[src/rtl/tft_pkg.sv]
// Shared types and constants for the TFT display write path.
// Holds default geometry, address widths, pixel word type and state enum.
package tft_pkg;

    localparam int H_PIX_DEF = 800;
    localparam int V_PIX_DEF = 480;

    localparam int PAGE_W = 3;
    localparam int ROW_W  = 9;
    localparam int COL_W  = 10;

    typedef logic [15:0] rgb565_t;

    typedef enum logic {
        ST_CLEAR,
        ST_RUN
    } state_e;

endpackage

[src/rtl/pix_fifo.sv]
// Show-ahead synchronous FIFO: head word is always visible on dout.
// Ports: push/pop/flush controls, din/dout data, count of stored words.
module pix_fifo #(
    parameter int WIDTH = 16,
    parameter int DEPTH = 16,
    localparam int AW = $clog2(DEPTH)
) (
    input  logic             clk,
    input  logic             rst,
    input  logic             push,
    input  logic             pop,
    input  logic             flush,
    input  logic [WIDTH-1:0] din,
    output logic [WIDTH-1:0] dout,
    output logic [AW:0]      count
);

    logic [WIDTH-1:0] mem_q [DEPTH];
    logic [AW:0]      wr_q, wr_d;
    logic [AW:0]      rd_q, rd_d;
    logic [AW-1:0]    wr_idx;

    // A push coinciding with a flush lands in slot 0 of the emptied buffer.
    assign wr_idx = flush ? '0 : wr_q[AW-1:0];

    always_comb begin
        wr_d = wr_q;
        rd_d = rd_q;
        if (flush) begin
            rd_d = '0;
            wr_d = {{AW{1'b0}}, push};
        end else begin
            if (push) wr_d = wr_q + 1'b1;
            if (pop)  rd_d = rd_q + 1'b1;
        end
    end

    always_ff @(posedge clk or negedge rst) begin
        if (!rst) begin
            wr_q <= '0;
            rd_q <= '0;
        end else begin
            wr_q <= wr_d;
            rd_q <= rd_d;
        end
    end

    always_ff @(posedge clk) begin
        if (push) mem_q[wr_idx] <= din;
    end

    assign dout  = mem_q[rd_q[AW-1:0]];
    assign count = wr_q - rd_q;

endmodule

[src/rtl/tft_pixel_feeder.sv]
// Write-side feeder: buffers host RGB565 pixels and walks the SDRAM write address.
// Ports: pix_* host handshake, FIFO_* controller side, page/row/col address, status.
import tft_pkg::*;

module tft_pixel_feeder #(
    parameter int      H_PIX       = H_PIX_DEF,
    parameter int      V_PIX       = V_PIX_DEF,
    parameter int      FIFO_DEPTH  = 16,
    parameter rgb565_t CLEAR_COLOR = 16'h0000
) (
    input  logic              clk,
    input  logic              rst,
    input  logic [15:0]       pix_data,
    input  logic              pix_valid,
    output logic              pix_ready,
    input  logic              frame_start,
    input  logic              clear_req,
    input  logic [PAGE_W-1:0] page_sel,
    output logic [PAGE_W-1:0] page_set,
    output logic [ROW_W-1:0]  row_add_user,
    output logic [COL_W-1:0]  col_add_user,
    output logic [15:0]       FIFO_out,
    output logic              FIFO_full,
    input  logic              FIFO_RD_req,
    input  logic              startup_inc,
    output logic              startup,
    output logic              frame_done,
    output logic              underflow
);

    localparam int AW = $clog2(FIFO_DEPTH);

    state_e            state_q, state_d;
    logic              startup_q, startup_d;
    logic              frame_done_q, frame_done_d;
    logic              underflow_q, underflow_d;
    logic [PAGE_W-1:0] page_q, page_d;
    logic [ROW_W-1:0]  row_q, row_d;
    logic [COL_W-1:0]  col_q, col_d;

    logic          run, clr, fst;
    logic          has_room, fifo_empty;
    logic          push, pop, flush;
    logic          col_last, row_last;
    logic [AW:0]   count;
    rgb565_t       fifo_dout;

    assign run = (state_q == ST_RUN);
    assign clr = run & clear_req;
    assign fst = run & frame_start & ~clear_req;

    assign fifo_empty = (count == '0);
    assign has_room   = (count != (AW+1)'(FIFO_DEPTH));

    // A word offered while full is taken if a pop frees a slot the same cycle.
    assign pop   = run & FIFO_RD_req & ~fifo_empty;
    assign push  = run & pix_valid & (has_room | pop) & ~clr;
    assign flush = clr | fst;

    pix_fifo #(
        .WIDTH (16),
        .DEPTH (FIFO_DEPTH)
    ) u_fifo (
        .clk   (clk),
        .rst   (rst),
        .push  (push),
        .pop   (pop),
        .flush (flush),
        .din   (pix_data),
        .dout  (fifo_dout),
        .count (count)
    );

    assign col_last = (col_q == COL_W'(H_PIX - 1));
    assign row_last = (row_q == ROW_W'(V_PIX - 1));

    always_comb begin
        state_d      = state_q;
        startup_d    = startup_q;
        frame_done_d = 1'b0;
        underflow_d  = underflow_q | (FIFO_RD_req & fifo_empty);
        page_d       = page_q;
        row_d        = row_q;
        col_d        = col_q;

        // Clear pass completes the cycle after its final wrap.
        if (!run && frame_done_q) begin
            state_d   = ST_RUN;
            startup_d = 1'b1;
        end

        if (clr) begin
            state_d   = ST_CLEAR;
            startup_d = 1'b0;
            page_d    = page_sel;
            row_d     = '0;
            col_d     = '0;
        end else if (fst) begin
            page_d = page_sel;
            row_d  = '0;
            col_d  = '0;
        end else if (startup_inc) begin
            if (col_last) begin
                col_d = '0;
                if (row_last) begin
                    row_d        = '0;
                    frame_done_d = 1'b1;
                end else begin
                    row_d = row_q + 1'b1;
                end
            end else begin
                col_d = col_q + 1'b1;
            end
        end
    end

    always_ff @(posedge clk or negedge rst) begin
        if (!rst) begin
            state_q      <= ST_CLEAR;
            startup_q    <= 1'b0;
            frame_done_q <= 1'b0;
            underflow_q  <= 1'b0;
            page_q       <= '0;
            row_q        <= '0;
            col_q        <= '0;
        end else begin
            state_q      <= state_d;
            startup_q    <= startup_d;
            frame_done_q <= frame_done_d;
            underflow_q  <= underflow_d;
            page_q       <= page_d;
            row_q        <= row_d;
            col_q        <= col_d;
        end
    end

    assign pix_ready    = run & has_room;
    assign FIFO_full    = run & ~fifo_empty;
    assign FIFO_out     = run ? fifo_dout : CLEAR_COLOR;
    assign page_set     = page_q;
    assign row_add_user = row_q;
    assign col_add_user = col_q;
    assign startup      = startup_q;
    assign frame_done   = frame_done_q;
    assign underflow    = underflow_q;

endmodule
[config.mk]
export PLATFORM = ihp-sg13g2
export DESIGN_NAME = tft_pixel_feeder
export DESIGN_NICKNAME = d
export VERILOG_FILES = /design/src/rtl/tft_pkg.sv /design/src/rtl/pix_fifo.sv /design/src/rtl/tft_pixel_feeder.sv
export SDC_FILE = /design/constraint.sdc
export NUM_CORES = 1
export LEC_CHECK = 0
export BUFFER_PORTS_ARGS = -buffer_cell sg13g2_buf_4
export CAP_MARGIN = 25
export CORE_UTILIZATION = 55
export DETAILED_ROUTE_END_ITERATION = 8
export GPL_TIMING_DRIVEN = 0
export PLACE_DENSITY = 0.79
export SYNTH_ARGS = -nofsm -noshare
export SYNTH_HDL_FRONTEND = slang
export SYNTH_SLANG_ARGS = --single-unit
[constraint.sdc]
create_clock -name clk -period 1.55 [get_ports clk]
set_input_delay 0.155 -clock clk [delete_from_list [all_inputs] [get_ports clk]]
set_output_delay 0.155 -clock clk [all_outputs]
set_load 0.02 [all_outputs]
[ihp-sg13g2_excerpts/config.mk]
# Excerpt of ihp-sg13g2/config.mk
# A value set with ?= is a default, which the design's own settings replace.
export DONT_USE_CELLS += \
sg13g2_lgcp_1 \
sg13g2_sighold \
sg13g2_slgcp_1 \
sg13g2_dfrbp_2
export CORE_MARGIN ?= 17.5
export PLACE_DENSITY ?= 0.65
export MIN_ROUTING_LAYER    ?= Metal2
export MAX_ROUTING_LAYER    ?= Metal5
[ihp-sg13g2_excerpts/tech.lef]
# Excerpt of ihp-sg13g2/lef/sg13g2_tech.lef
LAYER Metal2
  TYPE ROUTING ;
  DIRECTION VERTICAL ;
  PITCH 0.48 ;
  WIDTH 0.20 ;
END Metal2
LAYER Metal3
  TYPE ROUTING ;
  DIRECTION HORIZONTAL ;
  PITCH 0.42 ;
  WIDTH 0.20 ;
END Metal3
LAYER Metal4
  TYPE ROUTING ;
  DIRECTION VERTICAL ;
  PITCH 0.48 ;
  WIDTH 0.20 ;
END Metal4
LAYER Metal5
  TYPE ROUTING ;
  DIRECTION HORIZONTAL ;
  PITCH 0.42 ;
  WIDTH 0.20 ;
END Metal5
# Excerpt of ihp-sg13g2/lef/sg13g2_stdcell.lef
SITE CoreSite
  CLASS CORE ;
  SIZE 0.48 BY 3.78 ;
END CoreSite
[ihp-sg13g2_excerpts/setRC.tcl]
# Excerpt of ihp-sg13g2/setRC.tcl
# kohm/um and pF/um, for estimates until the routed wires are extracted.
set_layer_rc -layer Metal2 -resistance 2.53519E-03 -capacitance 1.69121E-04
set_layer_rc -layer Metal3 -resistance 1.54329E-03 -capacitance 1.82832E-04
set_layer_rc -layer Metal4 -resistance 6.31424E-04 -capacitance 1.66454E-04
set_layer_rc -layer Metal5 -resistance 6.84051E-04 -capacitance 8.57431E-05
set_wire_rc -signal -resistance 2.07259E-03 -capacitance 1.73072E-04
set_wire_rc -clock -resistance 2.48603E-03 -capacitance 1.44812E-04
[ihp-sg13g2_excerpts/cells.lib]
/* Parts of the Liberty data used for synthesis and timing (excerpt, values as in the source). It
   holds, for a selection of cell families, the type with the most total area after synthesis (run
   1). It also covers part of the worst setup path after synthesis (run 1). Some of that path's arcs
   have their delay table, in full. Other cells, attributes and tables are omitted. */
/* ihp-sg13g2/lib/sg13g2_stdcell_typ_1p20V_25C.lib */
library (sg13g2_stdcell_typ_1p20V_25C) {
  delay_model : table_lookup;
  capacitive_load_unit (1,pf);
  leakage_power_unit : "1pW";
  time_unit : "1ns";
  voltage_unit : "1V";
  nom_temperature : 25;
  nom_voltage : 1.2;
  operating_conditions (sg13g2_stdcell_typ_1p20V_25C) {
    process : 1;
    temperature : 25;
    voltage : 1.2;
  }
  lu_table_template (TIMING_DELAY_7x7ds1) {
    variable_1 : input_net_transition;
    variable_2 : total_output_net_capacitance;
  }
  cell (sg13g2_buf_1) {
    area : 7.2576;
    cell_leakage_power : 110.317;
    pin (X) {
      direction : "output";
      function : "A";
    }
    pin (A) {
      direction : "input";
      capacitance : 0.00226339;
      rise_capacitance : 0.00229273;
      fall_capacitance : 0.00223405;
    }
  }
  cell (sg13g2_buf_4) {
    area : 14.5152;
    pin (X) {
      direction : "output";
      function : "A";
      timing () {
        related_pin : "A";
        timing_sense : positive_unate;
        timing_type : combinational;
        cell_rise (TIMING_DELAY_7x7ds1) {
          index_1 ("0.0186, 0.0966, 0.174, 0.3294, 0.6408, 1.263, 2.5074");
          index_2 ("0.001, 0.0936, 0.156, 0.2592, 0.432, 0.72, 1.2");
          values ( \
            "0.0708627, 0.146472, 0.190494, 0.262318, 0.382614, 0.582578, 0.915767", \
            "0.112562, 0.189354, 0.233147, 0.305124, 0.425221, 0.625319, 0.958699", \
            "0.142069, 0.221334, 0.264958, 0.336668, 0.456993, 0.657009, 0.989728", \
            "0.186016, 0.270647, 0.313167, 0.384914, 0.504516, 0.704125, 1.03711", \
            "0.250398, 0.343617, 0.387176, 0.458528, 0.576566, 0.774763, 1.10751", \
            "0.343592, 0.452729, 0.497676, 0.567669, 0.685707, 0.882699, 1.21466", \
            "0.476174, 0.609273, 0.659483, 0.731131, 0.84833, 1.04444, 1.3752" \
          );
        }
      }
    }
    pin (A) {
      direction : "input";
      capacitance : 0.00370215;
      rise_capacitance : 0.0038592;
      fall_capacitance : 0.00354511;
    }
  }
  cell (sg13g2_dfrbpq_1) {
    area : 48.9888;
    cell_leakage_power : 510.516;
    pin (Q) {
      direction : "output";
      function : "IQ";
      timing () {
        related_pin : "CLK";
        timing_sense : non_unate;
        timing_type : rising_edge;
        cell_fall (TIMING_DELAY_7x7ds1) {
          index_1 ("0.0186, 0.0966, 0.174, 0.3294, 0.6408, 1.263, 2.5074");
          index_2 ("0.001, 0.0234, 0.039, 0.0648, 0.108, 0.18, 0.3");
          values ( \
            "0.154285, 0.209118, 0.243731, 0.300859, 0.396453, 0.555453, 0.820278", \
            "0.191894, 0.246853, 0.281603, 0.338701, 0.434144, 0.593605, 0.857955", \
            "0.217177, 0.272107, 0.306819, 0.363899, 0.459339, 0.618299, 0.883161", \
            "0.253708, 0.308658, 0.343414, 0.400468, 0.495945, 0.654813, 0.919667", \
            "0.304544, 0.359502, 0.394272, 0.451322, 0.546755, 0.705678, 0.97054", \
            "0.373717, 0.428682, 0.463415, 0.520528, 0.615938, 0.774976, 1.03977", \
            "0.460282, 0.51517, 0.549932, 0.607023, 0.702482, 0.861511, 1.12629" \
          );
        }
      }
    }
    pin (CLK) {
      direction : "input";
      capacitance : 0.00276968;
      rise_capacitance : 0.00296935;
      fall_capacitance : 0.00253673;
    }
    pin (D) {
      direction : "input";
      capacitance : 0.00141962;
      rise_capacitance : 0.00140953;
      fall_capacitance : 0.00142972;
    }
    pin (RESET_B) {
      direction : "input";
      capacitance : 0.00508666;
      rise_capacitance : 0.00509659;
      fall_capacitance : 0.00507838;
    }
    ff (IQ,IQN) {
      clear : "RESET_B'";
      clocked_on : "CLK";
      next_state : "D";
    }
  }
  cell (sg13g2_mux2_1) {
    area : 18.144;
    cell_leakage_power : 246.339;
    pin (X) {
      direction : "output";
      function : "(!S*A0)+(S*A1)";
    }
    pin (A0) {
      direction : "input";
      capacitance : 0.00278055;
      rise_capacitance : 0.00282301;
      fall_capacitance : 0.00273808;
    }
    pin (A1) {
      direction : "input";
      capacitance : 0.00288461;
      rise_capacitance : 0.0029269;
      fall_capacitance : 0.00284232;
    }
    pin (S) {
      direction : "input";
      capacitance : 0.00505031;
      rise_capacitance : 0.00509659;
      fall_capacitance : 0.00500403;
    }
  }
  cell (sg13g2_nor2_1) {
    area : 7.2576;
    cell_leakage_power : 82.9235;
    pin (Y) {
      direction : "output";
      function : "!(A+B)";
    }
    pin (A) {
      direction : "input";
      capacitance : 0.00304068;
      rise_capacitance : 0.00301218;
      fall_capacitance : 0.00306918;
    }
    pin (B) {
      direction : "input";
      capacitance : 0.00291906;
      rise_capacitance : 0.00299277;
      fall_capacitance : 0.00284534;
    }
  }
  cell (sg13g2_nor4_2) {
    area : 21.7728;
    pin (Y) {
      direction : "output";
      function : "!(A+B+C+D)";
      timing () {
        related_pin : "A";
        timing_sense : negative_unate;
        timing_type : combinational;
        cell_rise (TIMING_DELAY_7x7ds1) {
          index_1 ("0.0186, 0.0966, 0.174, 0.3294, 0.6408, 1.263, 2.5074");
          index_2 ("0.001, 0.0468, 0.078, 0.1296, 0.216, 0.36, 0.6");
          values ( \
            "0.111204, 0.386114, 0.570494, 0.875226, 1.38517, 2.23498, 3.65122", \
            "0.13666, 0.41212, 0.597162, 0.9026, 1.41326, 2.26325, 3.67965", \
            "0.153314, 0.431654, 0.616906, 0.92241, 1.43355, 2.28362, 3.69974", \
            "0.175937, 0.465974, 0.651832, 0.95763, 1.47227, 2.31937, 3.73643", \
            "0.202236, 0.523651, 0.715443, 1.02435, 1.53574, 2.3867, 3.80406", \
            "0.226634, 0.61119, 0.819002, 1.14323, 1.66535, 2.51877, 3.93516", \
            "0.251214, 0.738489, 0.981652, 1.3404, 1.89618, 2.77534, 4.20275" \
          );
        }
      }
    }
    pin (A) {
      direction : "input";
      capacitance : 0.00575888;
      rise_capacitance : 0.00569235;
      fall_capacitance : 0.0058254;
    }
    pin (B) {
      direction : "input";
      capacitance : 0.00571716;
      rise_capacitance : 0.00569981;
      fall_capacitance : 0.0057345;
    }
    pin (C) {
      direction : "input";
      capacitance : 0.00567206;
      rise_capacitance : 0.00570015;
      fall_capacitance : 0.00564397;
    }
    pin (D) {
      direction : "input";
      capacitance : 0.00553397;
      rise_capacitance : 0.00571868;
      fall_capacitance : 0.00534926;
    }
  }
  cell (sg13g2_xor2_1) {
    area : 14.5152;
    cell_leakage_power : 184.817;
    pin (X) {
      direction : "output";
      function : "(A^B)";
    }
    pin (A) {
      direction : "input";
      capacitance : 0.00574527;
      rise_capacitance : 0.00581365;
      fall_capacitance : 0.00567688;
    }
    pin (B) {
      direction : "input";
      capacitance : 0.00513561;
      rise_capacitance : 0.00521677;
      fall_capacitance : 0.00505445;
    }
  }
}
-- After elaboration in Yosys (flattened, before gate mapping)
Memory sizes are Yosys's and may differ from the RTL's.
Index checks and enable logic that the tools add are counted.
- RAM bits: 256
- bits in registers: 35
- output and inout bits: 43
- input port bits: 26
- memories: 1
- memory list (name ; depth ; bits a word ; rd ports ; clocked after memory_dff ; write ports ; RTL line ; source):
    u_fifo.mem_q ; 16 ; 16 ; 1 ; 0 ; 1 ; pix_fifo.sv:18 ; logic [WIDTH-1:0] mem_q [DEPTH];
- equal/unequal tests: 3
- $add $sub $neg: 5
- mux-type cells: 26
- reduce and logical (&&, ||, !) cells: 10
- bitwise logic cells: 17
- operator list (operator ; number):
    two-way mux 9 bit ; 5
    two-way mux 10 bit ; 4
    two-way mux 5 bit ; 4
    two-way mux 16 bit ; 1
    AND 1 bit ; 11
    adder 10 x 1 -> 10 bit (second input constant) ; 1
    adder 5 x 1 -> 5 bit (second input constant) ; 2
    equality test 10 bit (second input constant) ; 1
    adder 9 x 1 -> 9 bit (second input constant) ; 1
    equality test 9 bit (second input constant) ; 1
    two-way mux 1 bit ; 9
    nonzero test 2 bit ; 4
    two-way mux 3 bit ; 2
    nonzero test 3 bit ; 2
    zero test 5 bit ; 1
    != test 5 bit (second input constant) ; 1
    subtractor 5 bit ; 1
    two-way mux 4 bit ; 1
    inverter 1 bit ; 3
    OR 1 bit ; 3
    AND reduction 2 bit ; 1
    logical AND 1 bit ; 1
    zero test 1 bit ; 1

-- Depth between registers and ports, before layout
Gate-level depths: netlist (run 1).
- depth in word-level cells: 9
- mapped depth: 11
- gate-level depth less buffers: 6

-- Hierarchy
Synthesis (run 1) repeated with hierarchy kept, for this count alone.
- cell total of the unflattened synthesis: 958
- area total of the unflattened synthesis: 25417.9 sq um
- modules (own cells, without submodules) (module ; area each (sq um) ; cells an instance ; times used):
    pix_fifo ; 22877.7 ; 801 ; 1
    tft_pixel_feeder ; 2540.2 ; 157 ; 1

-- Worst setup path after synthesis (run 1)
OpenSTA, ideal clock, no wires.
- path type: register to register
- start: register u_fifo.rd_q[1]
- end: memory u_fifo.mem_q[13][10]
- required time: 1.428 ns
- arrival time: 1.479 ns
- cell stages (with the launch flop): 11
- library setup time: 0.122 ns
- path buffers: 4
- slack: -0.051 ns
- cell sequence: dfrbpq_1 > buf_16 > xor2_1 > nor4_2 > nand4_1 > nand3_1 > buf_4 > or4_1 > buf_8 > buf_8 > mux2_1
- cells in the longest elaborated chain, start to end: 9
- elaborated cells between the ends (all ways): 10
- ends and longest elaborated chain (what ; RTL line ; source):
    start: declaration ; pix_fifo.sv:20 ; logic [AW:0] rd_q, rd_d;
    start signal: assignment ; pix_fifo.sv:44 ; rd_q <= rd_d;
    subtractor 5 bit * ; pix_fifo.sv:53 ; assign count = wr_q - rd_q;
    zero test 5 bit ; tft_pixel_feeder.sv:52 ; assign fifo_empty = (count == '0);
    inverter 1 bit ; tft_pixel_feeder.sv:56 ; assign pop = run & FIFO_RD_req & ~fifo_empty;
    AND 1 bit ; tft_pixel_feeder.sv:56 ;
    OR 1 bit * ; tft_pixel_feeder.sv:57 ; assign push = run & pix_valid & (has_room | pop) & ~clr;
    AND 1 bit * (2 in series) ; tft_pixel_feeder.sv:57 ;
    two-way mux 1 bit * ; pix_fifo.sv:49 ; if (push) mem_q[wr_idx] <= din;
    two-way mux 1 bit (implied by the code) * ; pix_fifo.sv:49 ;
    end: declaration ; pix_fifo.sv:18 ;
Mark *: on every way between the ends. The rest lies on a longest branch, timed or not.

-- Final worst setup path (run 1)
- start: register u_fifo.rd_q[0]
- end: memory u_fifo.mem_q[9][14]
Same word-level chain as after synthesis.

-- Use of the excerpt's cells after synthesis (run 1)
- cells by type (library cell ; number ; area of all instances (sq um)):
    dfrbpq_1 ; 291 ; 14255.7
    mux2_1 ; 259 ; 4699.3
    buf_1 ; 57 ; 413.7
    xor2_1 ; 19 ; 275.8
    nor2_1 ; 31 ; 225.0
    buf_4 ; 8 ; 116.1
    nor4_2 ; 4 ; 87.1
    types not in the excerpt (26) ; 238 ; 5180.1
    total ; 907 ; 25252.8

-- Slew, load and delay along the worst setup path after synthesis (run 1)
OpenSTA, ideal clock, no wires.
- path type: register to register
- launch clock arrival: 0.0000 ns
- arcs (library cell ; timing arc ; edges ; input slew (ns) ; fanout ; load capacitance (pF) ; cell delay (ns)):
    dfrbpq_1 ; CLK to Q ; rise to fall ; 0.0000 ; 1 ; 0.0168 ; 0.1839
    buf_16 ; A to X ; fall to fall ; 0.0597 ; 10 ; 0.0569 ; 0.0927
    xor2_1 ; B to X ; fall to fall ; 0.0278 ; 1 ; 0.0058 ; 0.0978
    nor4_2 ; A to Y ; fall to rise ; 0.0587 ; 6 ; 0.0182 ; 0.2274
    nand4_1 ; B to Y ; rise to fall ; 0.2133 ; 4 ; 0.0142 ; 0.2423
    nand3_1 ; B to Y ; fall to rise ; 0.2053 ; 1 ; 0.0039 ; 0.0897
    buf_4 ; A to X ; rise to rise ; 0.0674 ; 6 ; 0.0305 ; 0.1213
    or4_1 ; B to X ; rise to rise ; 0.0488 ; 1 ; 0.0087 ; 0.1063
    buf_8 ; A to X ; rise to rise ; 0.0495 ; 7 ; 0.0393 ; 0.0859
    buf_8 ; A to X ; rise to rise ; 0.0342 ; 10 ; 0.0510 ; 0.0830
    mux2_1 ; S to X ; rise to fall ; 0.0391 ; 1 ; 0.0014 ; 0.1487
- arrival time: 1.4790 ns
- required time: 1.4280 ns
- slack: -0.0510 ns

==> reports/metrics.csv, run 1 <==
stage,metric,value,unit
outcome,status,"finished, violations left",
outcome,violations,setup timing,
global_routing,grt_usage,0.111,
yosys,synth_cells,907,
power_and_ir_drop,internal_power,0.0151,W
worst_setup_path,cp-start-kind,flip-flop,
sta,layout_min_cycle_time,1.71,ns
route,wirelength,57000,microns
sta,period_share,1.10,
place,gp_congestion,0.469,
power_and_ir_drop,power_density,531,nW/um^2
clock_network,clk_latency,0.31,ns
power_and_ir_drop,comb_power_share,0.053,
place,io_buffer_count,52,
worst_setup_path,cp_cell_sequence,"xor2_1, nor4_2, nand4_1, nand3_1, buf_4, buf_8, or4_1, buf_8, buf_16, buf_16, mux2_1",
route,route.detailed.drc,0,
yosys,synth-seq-cells,291,
final_layout,antenna_cells,0,
die,die-area,62100,sq um
sta,holdWs,0.0373,ns
yosys,yosysWarnings,1,
route,first_iter_violations,688,
global_routing,grt_first_pass_wirelength,76400,microns
final_layout,syn_to_final_growth,34.0,%
clock_network,clock_path_buffers,3,
place,post-dp-hpwl,36300,microns
worst_setup_path,end_kind,flip-flop,
clock_network,numCtsBuffers,46,
power_and_ir_drop,p_total,0.0180,W
yosys,synth.top_cell.area_share,0.565,
yosys,synth_area_leaders,"dfrbpq_1, mux2_1, mux4_1",
sta,setup_violations,173,
clock_network,tritoncts_num_sinks,291,
global_routing,grt_max_degree,9,
clock_network,cts-root-buf,buf_8,
die,core-area,45200,sq um
route,dr.pass1.iters,4,
sta,max_slew_margin,0.850,
worst_setup_path,crit_path_top_delay_cell,dfrbpq_2,
worst_setup_path,worstPathArrival,1.89,ns
power_and_ir_drop,p_sw,0.00287,W
die,fp.dieW,249,microns
worst_setup_path,crit_fanout,8,
sta,fin_skew,0.00869,ns
power_and_ir_drop,p_seq_frac,0.584,
global_routing,overflow,0,
die,num_io_pins,69,
final_layout,fin_util,0.748,
sta,hold_viol,0,
run,cap_violations,0,
final_layout,drive_gt1_frac,0.192,
die,placementRows,56,
worst_setup_path,cp_data_required_time,1.74,ns
final_layout,area.sequential,14300,sq um
power_and_ir_drop,pwr-share-clk,0.363,
clock_network,cts-htree-levels,3,
worst_setup_path,critPathKind,reg2reg,
hold_path,min_path_type,in2reg,
final_layout,nFillCells,1542,
global_routing,antenna_found_initial,0,
clock_network,cts_tree,done,
worst_setup_path,reg2reg_depth,11,
final_layout,nNetsFinal,1437,
die,initial_core_util,0.559,
die,fp.dieH,249,microns
yosys,yosysMostFrequentCell,dfrbpq_1,
yosys,yosysSeqAreaShare,0.565,
hold_path,min_path_cells,3,
sta,grt_setup_unrepaired,yes,
route,routed_via_density,6.51,
power_and_ir_drop,leakage,1080,nW
worst_setup_path,r2r_slack,-0.16,ns
yosys,ys.flop_type,dfrbpq_1,
sta,drv_fanout,0,
sta,setup_ws,-0.157,ns
place,dp_cells,1278,
yosys,synth_cell_types,33,
final_layout,instances_no_fill,1413,
power_and_ir_drop,power_switching_share,0.160,
worst_setup_path,max_stage_delay,0.23,ns
route,wl_per_cell,40.4,microns
yosys,synth_area,25300,sq um
yosys,avgSynthCellArea,27.8,sq um
power_and_ir_drop,ir_drop,4600,uV
yosys,ys_top_cells_by_count,"dfrbpq_1, mux2_1, mux4_1",
clock_network,clk_pin_slew,0.03,ns
global_routing,first_global_vias,9320,
sta,drv_slew,0,
route,num_vias,9200,
die,nWellTaps,0,
final_layout,multi_input_area,9580,sq um
yosys,yosys.area.top_type,dfrbpq_1,
clock_network,cts_hold_buffers,0,
route,ant_nets,0,
sta,tightest_slew,0.377,ns
sta,fmax,586,MHz
-- power groups by stage --
stage               Clock, W  Combinational, W  Sequential, W
finish               0.00652          0.000948         0.0105
floorplan                  0          0.000487         0.0106
CTS                  0.00646          0.000893         0.0105
detailed placement         0          0.000834         0.0106
global placement           0          0.000797         0.0106
global route         0.00677           0.00101         0.0105
-- logic make-up (layout without fill, tap and decap cells) --
family,count (synthesis),count (layout),share of synthesized area
xor+xnor,28,28,0.0161
flops,291,291,0.565
mux,339,339,0.307
other cells,1,256,0.000287
simple gates,124,124,0.0474
buf+inv,106,357,0.0577
compound gates,18,18,0.00718
-- flip-flops by register name, summed over array words and instances (netlist names) --
name and count:
col_add_user 10, frame_done 1, page_set 3, row_add_user 9
startup 1, u_fifo.mem_q 256, u_fifo.rd_q 5, u_fifo.wr_q 5
underflow 1
-- path summary, 6_finish.rpt --
| path | startpoint | to |
|---|---|---|
| worst max-delay path | u_fifo.rd_q[0] | u_fifo.mem_q[9][14] |
| worst min-delay path | FIFO_RD_req | underflow |
| worst max register to register | u_fifo.rd_q[0] | u_fifo.mem_q[9][14] |
| worst min register to register | underflow | underflow |
| max in group asynchronous | rst | row_add_user[0] |
| min in group asynchronous | rst | page_set[1] |
-- through the flow --
stage               cell area [sq um]  setup TNS, ns  setup WS, ns
global route                    33800         -31.46        -0.245
finish                          33800         -12.94        -0.157
CTS                             33000         -16.78        -0.152
global placement                27900         -41.19        -0.413
detailed placement              28300        -213.31         -1.19
floorplan                       27100              0       0.00536
-- layer usage --
layer / GRT usage / up-vias / wire [microns]
Metal5: 0 / - / 27
Metal4: 0.00259 / 6 / 2810
Metal3: 0.177 / 336 / 24600
Metal2: 0.272 / 4473 / 29600
Metal1: - / 4385 / -
-- timing repair --
action                                  4_1_cts  5_1_grt
endpoints found under the setup margin      288      260
pin swaps                                    27       13
setup buffers                                64       47
gates resized for setup                     240       59
-- worst max-delay path: cells and delay by family, from the launching register on --
| kind | cells | cell delay (ns) |
|---|---|---|
| and+or+nand+nor | 4 | 0.54 |
| buffers and inverters | 5 | 0.49 |
| DFF | 1 | 0.23 |
| muxes | 1 | 0.16 |
| xor gates and xnor gates | 1 | 0.15 |
-- final cells by class --
type	instances	area share
Timing Repair Buffer	207	0.123
Multi-Input combinational cell	509	0.283
Buffer	95	0.0551
Tie cell	256	0.0549
Inverter	5	0.000965
Sequential cell	291	0.422
Clock buffer	50	0.0612
-- cell usage in the layout, fill, tap and decap left out --
| cell | instances |
|---|---|
| o21ai_1 | 3 |
| nor2_2 | 4 |
| buf_4 | 58 |
| buf_1 | 108 |
| nand2b_1 | 8 |
| nand3b_1 | 2 |
| dfrbpq_2 | 5 |
| nor3_2 | 5 |
| and2_2 | 5 |
| buf_2 | 14 |
| or3_1 | 1 |
| mux4_1 | 80 |
| a21o_1 | 5 |
| buf_8 | 67 |
| dfrbpq_1 | 286 |
| or2_1 | 2 |
| nor2b_1 | 1 |
| nand2_2 | 1 |
| mux2_1 | 259 |
| buf_16 | 105 |
| or4_1 | 3 |
| and2_1 | 15 |
| tiehi | 256 |
| xor2_1 | 19 |
| a21oi_2 | 1 |
| inv_4 | 1 |
| nor4_1 | 3 |
| inv_1 | 4 |
| nor3_1 | 5 |
| nand3_1 | 11 |
| xnor2_1 | 9 |
| a21oi_1 | 9 |
| and4_1 | 5 |
| and3_1 | 1 |
| nand4_1 | 5 |
| nand2_1 | 15 |
| nor4_2 | 5 |
| nor2_1 | 27 |
Power figures use the tool's default switching activity.
==> inputs of run 2 (changes only) <==
--- a/constraint.sdc
+++ b/constraint.sdc
@@ -3,2 +3,2 @@
 set_output_delay 0.155 -clock clk [all_outputs]
-set_load 0.02 [all_outputs]
+set_load 0.005 [all_outputs]
==> run 2 against run 1 <==
Net effect:
- the flow still finishes with violations (setup timing)
- clock skew rose by 0.0038 ns
- clock-buffer cell count did not move
- highest routed layer unchanged
- non-clock buffer count fell by 14
- routed wire length fell by 3.2%
==> reports/metrics.csv, run 2 (synthesis gave the netlist of run 1 again) <==
stage,metric,value,unit,change
outcome,status,"finished, violations left",,unchanged
outcome,violations,setup timing,,unchanged
route,ant_nets,0,,unchanged
final_layout,nFillCells,1538,,was 1542
global_routing,grt_max_degree,9,,unchanged
worst_setup_path,cp_data_required_time,1.73,ns,was 1.74 ns
route,dr.pass1.iters,5,,was 4
power_and_ir_drop,p_sw,0.00281,W,was 0.00287 W
route,first_iter_violations,512,,was 688
worst_setup_path,reg2reg_depth,14,,was 11
sta,drv_fanout,0,,unchanged
clock_network,cts-htree-levels,3,,unchanged
sta,tns,-43.85,ns,was -12.94 ns
route,route.detailed.drc,0,,unchanged
place,dp_cells,1278,,unchanged
die,nWellTaps,0,,unchanged
worst_setup_path,worstPathArrival,2.00,ns,was 1.89 ns
place,post-dp-hpwl,36200,microns,was 36300 microns
final_layout,syn_to_final_growth,33.4,%,was 34.0%
die,die-area,62100,sq um,unchanged
sta,tightest_slew,0.374,ns,was 0.377 ns
clock_network,cts-root-buf,buf_8,,unchanged
final_layout,nNetsFinal,1423,,was 1437
sta,max_slew_margin,0.851,,was 0.850
final_layout,largest_register_ffs,256,,unchanged
route,wirelength,55200,microns,was 57000 microns
die,fp.dieW,249,microns,unchanged
sta,period_share,1.18,,was 1.10
die,num_io_pins,69,,unchanged
route,routed.top_layer,Metal5,,unchanged
sta,setup_violations,267,,was 173
die,fp.dieH,249,microns,unchanged
worst_setup_path,critPathKind,reg2reg,,unchanged
clock_network,cts_hold_buffers,0,,unchanged
worst_setup_path,cp-start-kind,flip-flop,,unchanged
sta,setup_ws,-0.272,ns,was -0.157 ns
hold_path,min_path_cells,2,,was 3
route,num_vias,9058,,was 9200
run,cap_violations,0,,unchanged
clock_network,tritoncts_num_sinks,291,,unchanged
global_routing,grt_usage,0.115,,was 0.111
sta,fmax,549,MHz,was 586 MHz
clock_network,clock_path_buffers,3,,unchanged
worst_setup_path,r2r_slack,-0.27,ns,was -0.16 ns
route,wl_metal4,2260,microns,was 2810 microns
final_layout,final_common_cell,dfrbpq_1,,unchanged
power_and_ir_drop,p_seq_frac,0.586,,was 0.584
final_layout,largest_register,u_fifo.mem_q,,unchanged
final_layout,instances_no_fill,1399,,was 1413
global_routing,first_global_vias,9458,,was 9320
power_and_ir_drop,internal_power,0.0151,W,about the same
place,gp_congestion,0.463,,was 0.469
power_and_ir_drop,power_density,532,nW/um^2,was 531 nW/um^2
worst_setup_path,crit_fanout,8,,unchanged
place,io_buffer_count,52,,unchanged
global_routing,antenna_found_initial,0,,unchanged
route,wl_metal3,24000,microns,was 24600 microns
route,routed_via_density,6.47,,was 6.51
final_layout,fin_util,0.745,,was 0.748
sta,hold_viol,0,,unchanged
die,initial_core_util,0.559,,unchanged
sta,fin_skew,0.0125,ns,was 0.00869 ns
power_and_ir_drop,pwr-share-clk,0.364,,was 0.363
clock_network,clk_latency,0.31,ns,about the same
power_and_ir_drop,power_switching_share,0.157,,was 0.160
place,preCtsSetupSlack,-1.29,ns,was -1.19 ns
clock_network,clk_pin_slew,0.03,ns,about the same
sta,layout_min_cycle_time,1.82,ns,was 1.71 ns
hold_path,min_path_type,in2reg,,unchanged
power_and_ir_drop,comb_power_share,0.050,,was 0.053
worst_setup_path,end_kind,flip-flop,,unchanged
sta,grt_setup_unrepaired,yes,,unchanged
power_and_ir_drop,ir_drop,19600,uV,was 4600 uV
route,wl_per_cell,39.5,microns,was 40.4 microns
power_and_ir_drop,leakage,1090,nW,was 1080 nW
route,drt-metal2-wl,28900,microns,was 29600 microns
global_routing,grt_first_pass_wirelength,78600,microns,was 76400 microns
clock_network,numCtsBuffers,46,,unchanged
sta,holdWs,0.0366,ns,was 0.0373 ns
final_layout,antenna_cells,0,,unchanged
die,core-area,45200,sq um,unchanged
global_routing,overflow,0,,unchanged
final_layout,layout_common_cells,"dfrbpq_1, mux2_1, tiehi, buf_16, buf_1",,"was dfrbpq_1, mux2_1, tiehi, buf_1, buf_16"
die,placementRows,56,,unchanged
final_layout,drive_gt1_frac,0.190,,was 0.192
clock_network,cts_tree,done,,unchanged
sta,drv_slew,0,,unchanged
==> run 2: repair_timing <==
action	CTS	global route
setup buffers	59	21
cloned	0	0
pin swaps	28	12
endpoints found under the setup margin	296	267
gates resized for setup	251	35
==> run 2: worst paths after layout <==
kind,start,end
worst max-delay path,u_fifo.wr_q[0],u_fifo.mem_q[6][8]
worst min-delay path,page_sel[2],page_set[2]
worst max register to register,u_fifo.wr_q[0],u_fifo.mem_q[6][8]
worst min register to register,underflow,underflow
max in group asynchronous,rst,col_add_user[7]
min in group asynchronous,rst,u_fifo.rd_q[1]
==> run 2: final cells by class <==
cell class / count / area (sq um) / area share
timing repair buffer: 190 / 3900 / 0.116
buffer: 98 / 1960 / 0.0582
sequential: 291 / 14300 / 0.424
inverter: 5 / 32.7 / 0.000970
multi-input combinational: 509 / 9580 / 0.285
tie: 256 / 1860 / 0.0552
clock buffer: 50 / 2070 / 0.0615
==> run 2: power groups by stage <==
stage / registers (W) / logic, W / clock network (W)
2_1_floorplan: 0.0105 / 0.000488 / 0
3_3_place_gp: 0.0106 / 0.000745 / 0
3_5_place_dp: 0.0106 / 0.000786 / 0
4_1_cts: 0.0105 / 0.000846 / 0.00647
5_1_grt: 0.0105 / 0.000965 / 0.00678
6_report: 0.0105 / 0.000895 / 0.00652
==> run 2: worst max-delay path: stages (launching register included) <==
cell,delay (ns)
dfrbpq_2,0.19
buf_8,0.08
xor2_1,0.11
nor4_2,0.17
nand4_1,0.21
nand3_1,0.12
buf_4,0.15
buf_16,0.08
buf_16,0.07
buf_1,0.08
nor3_2,0.04
buf_8,0.09
buf_16,0.07
buf_16,0.08
mux2_1,0.14
==> run 2: per-stage QoR <==
stage / instance area (sq um) / total power, W
floorplan: 27100 / 0.0110
global placement: 27900 / 0.0113
detailed placement: 28300 / 0.0114
CTS: 33200 / 0.0178
global route: 33700 / 0.0183
finish: 33700 / 0.0179
==> run 2: metal layers <==
layer	vias up	GRT usage
Metal5	-	0
Metal4	2	0.00476
Metal3	280	0.180
Metal2	4409	0.283
Metal1	4367	-
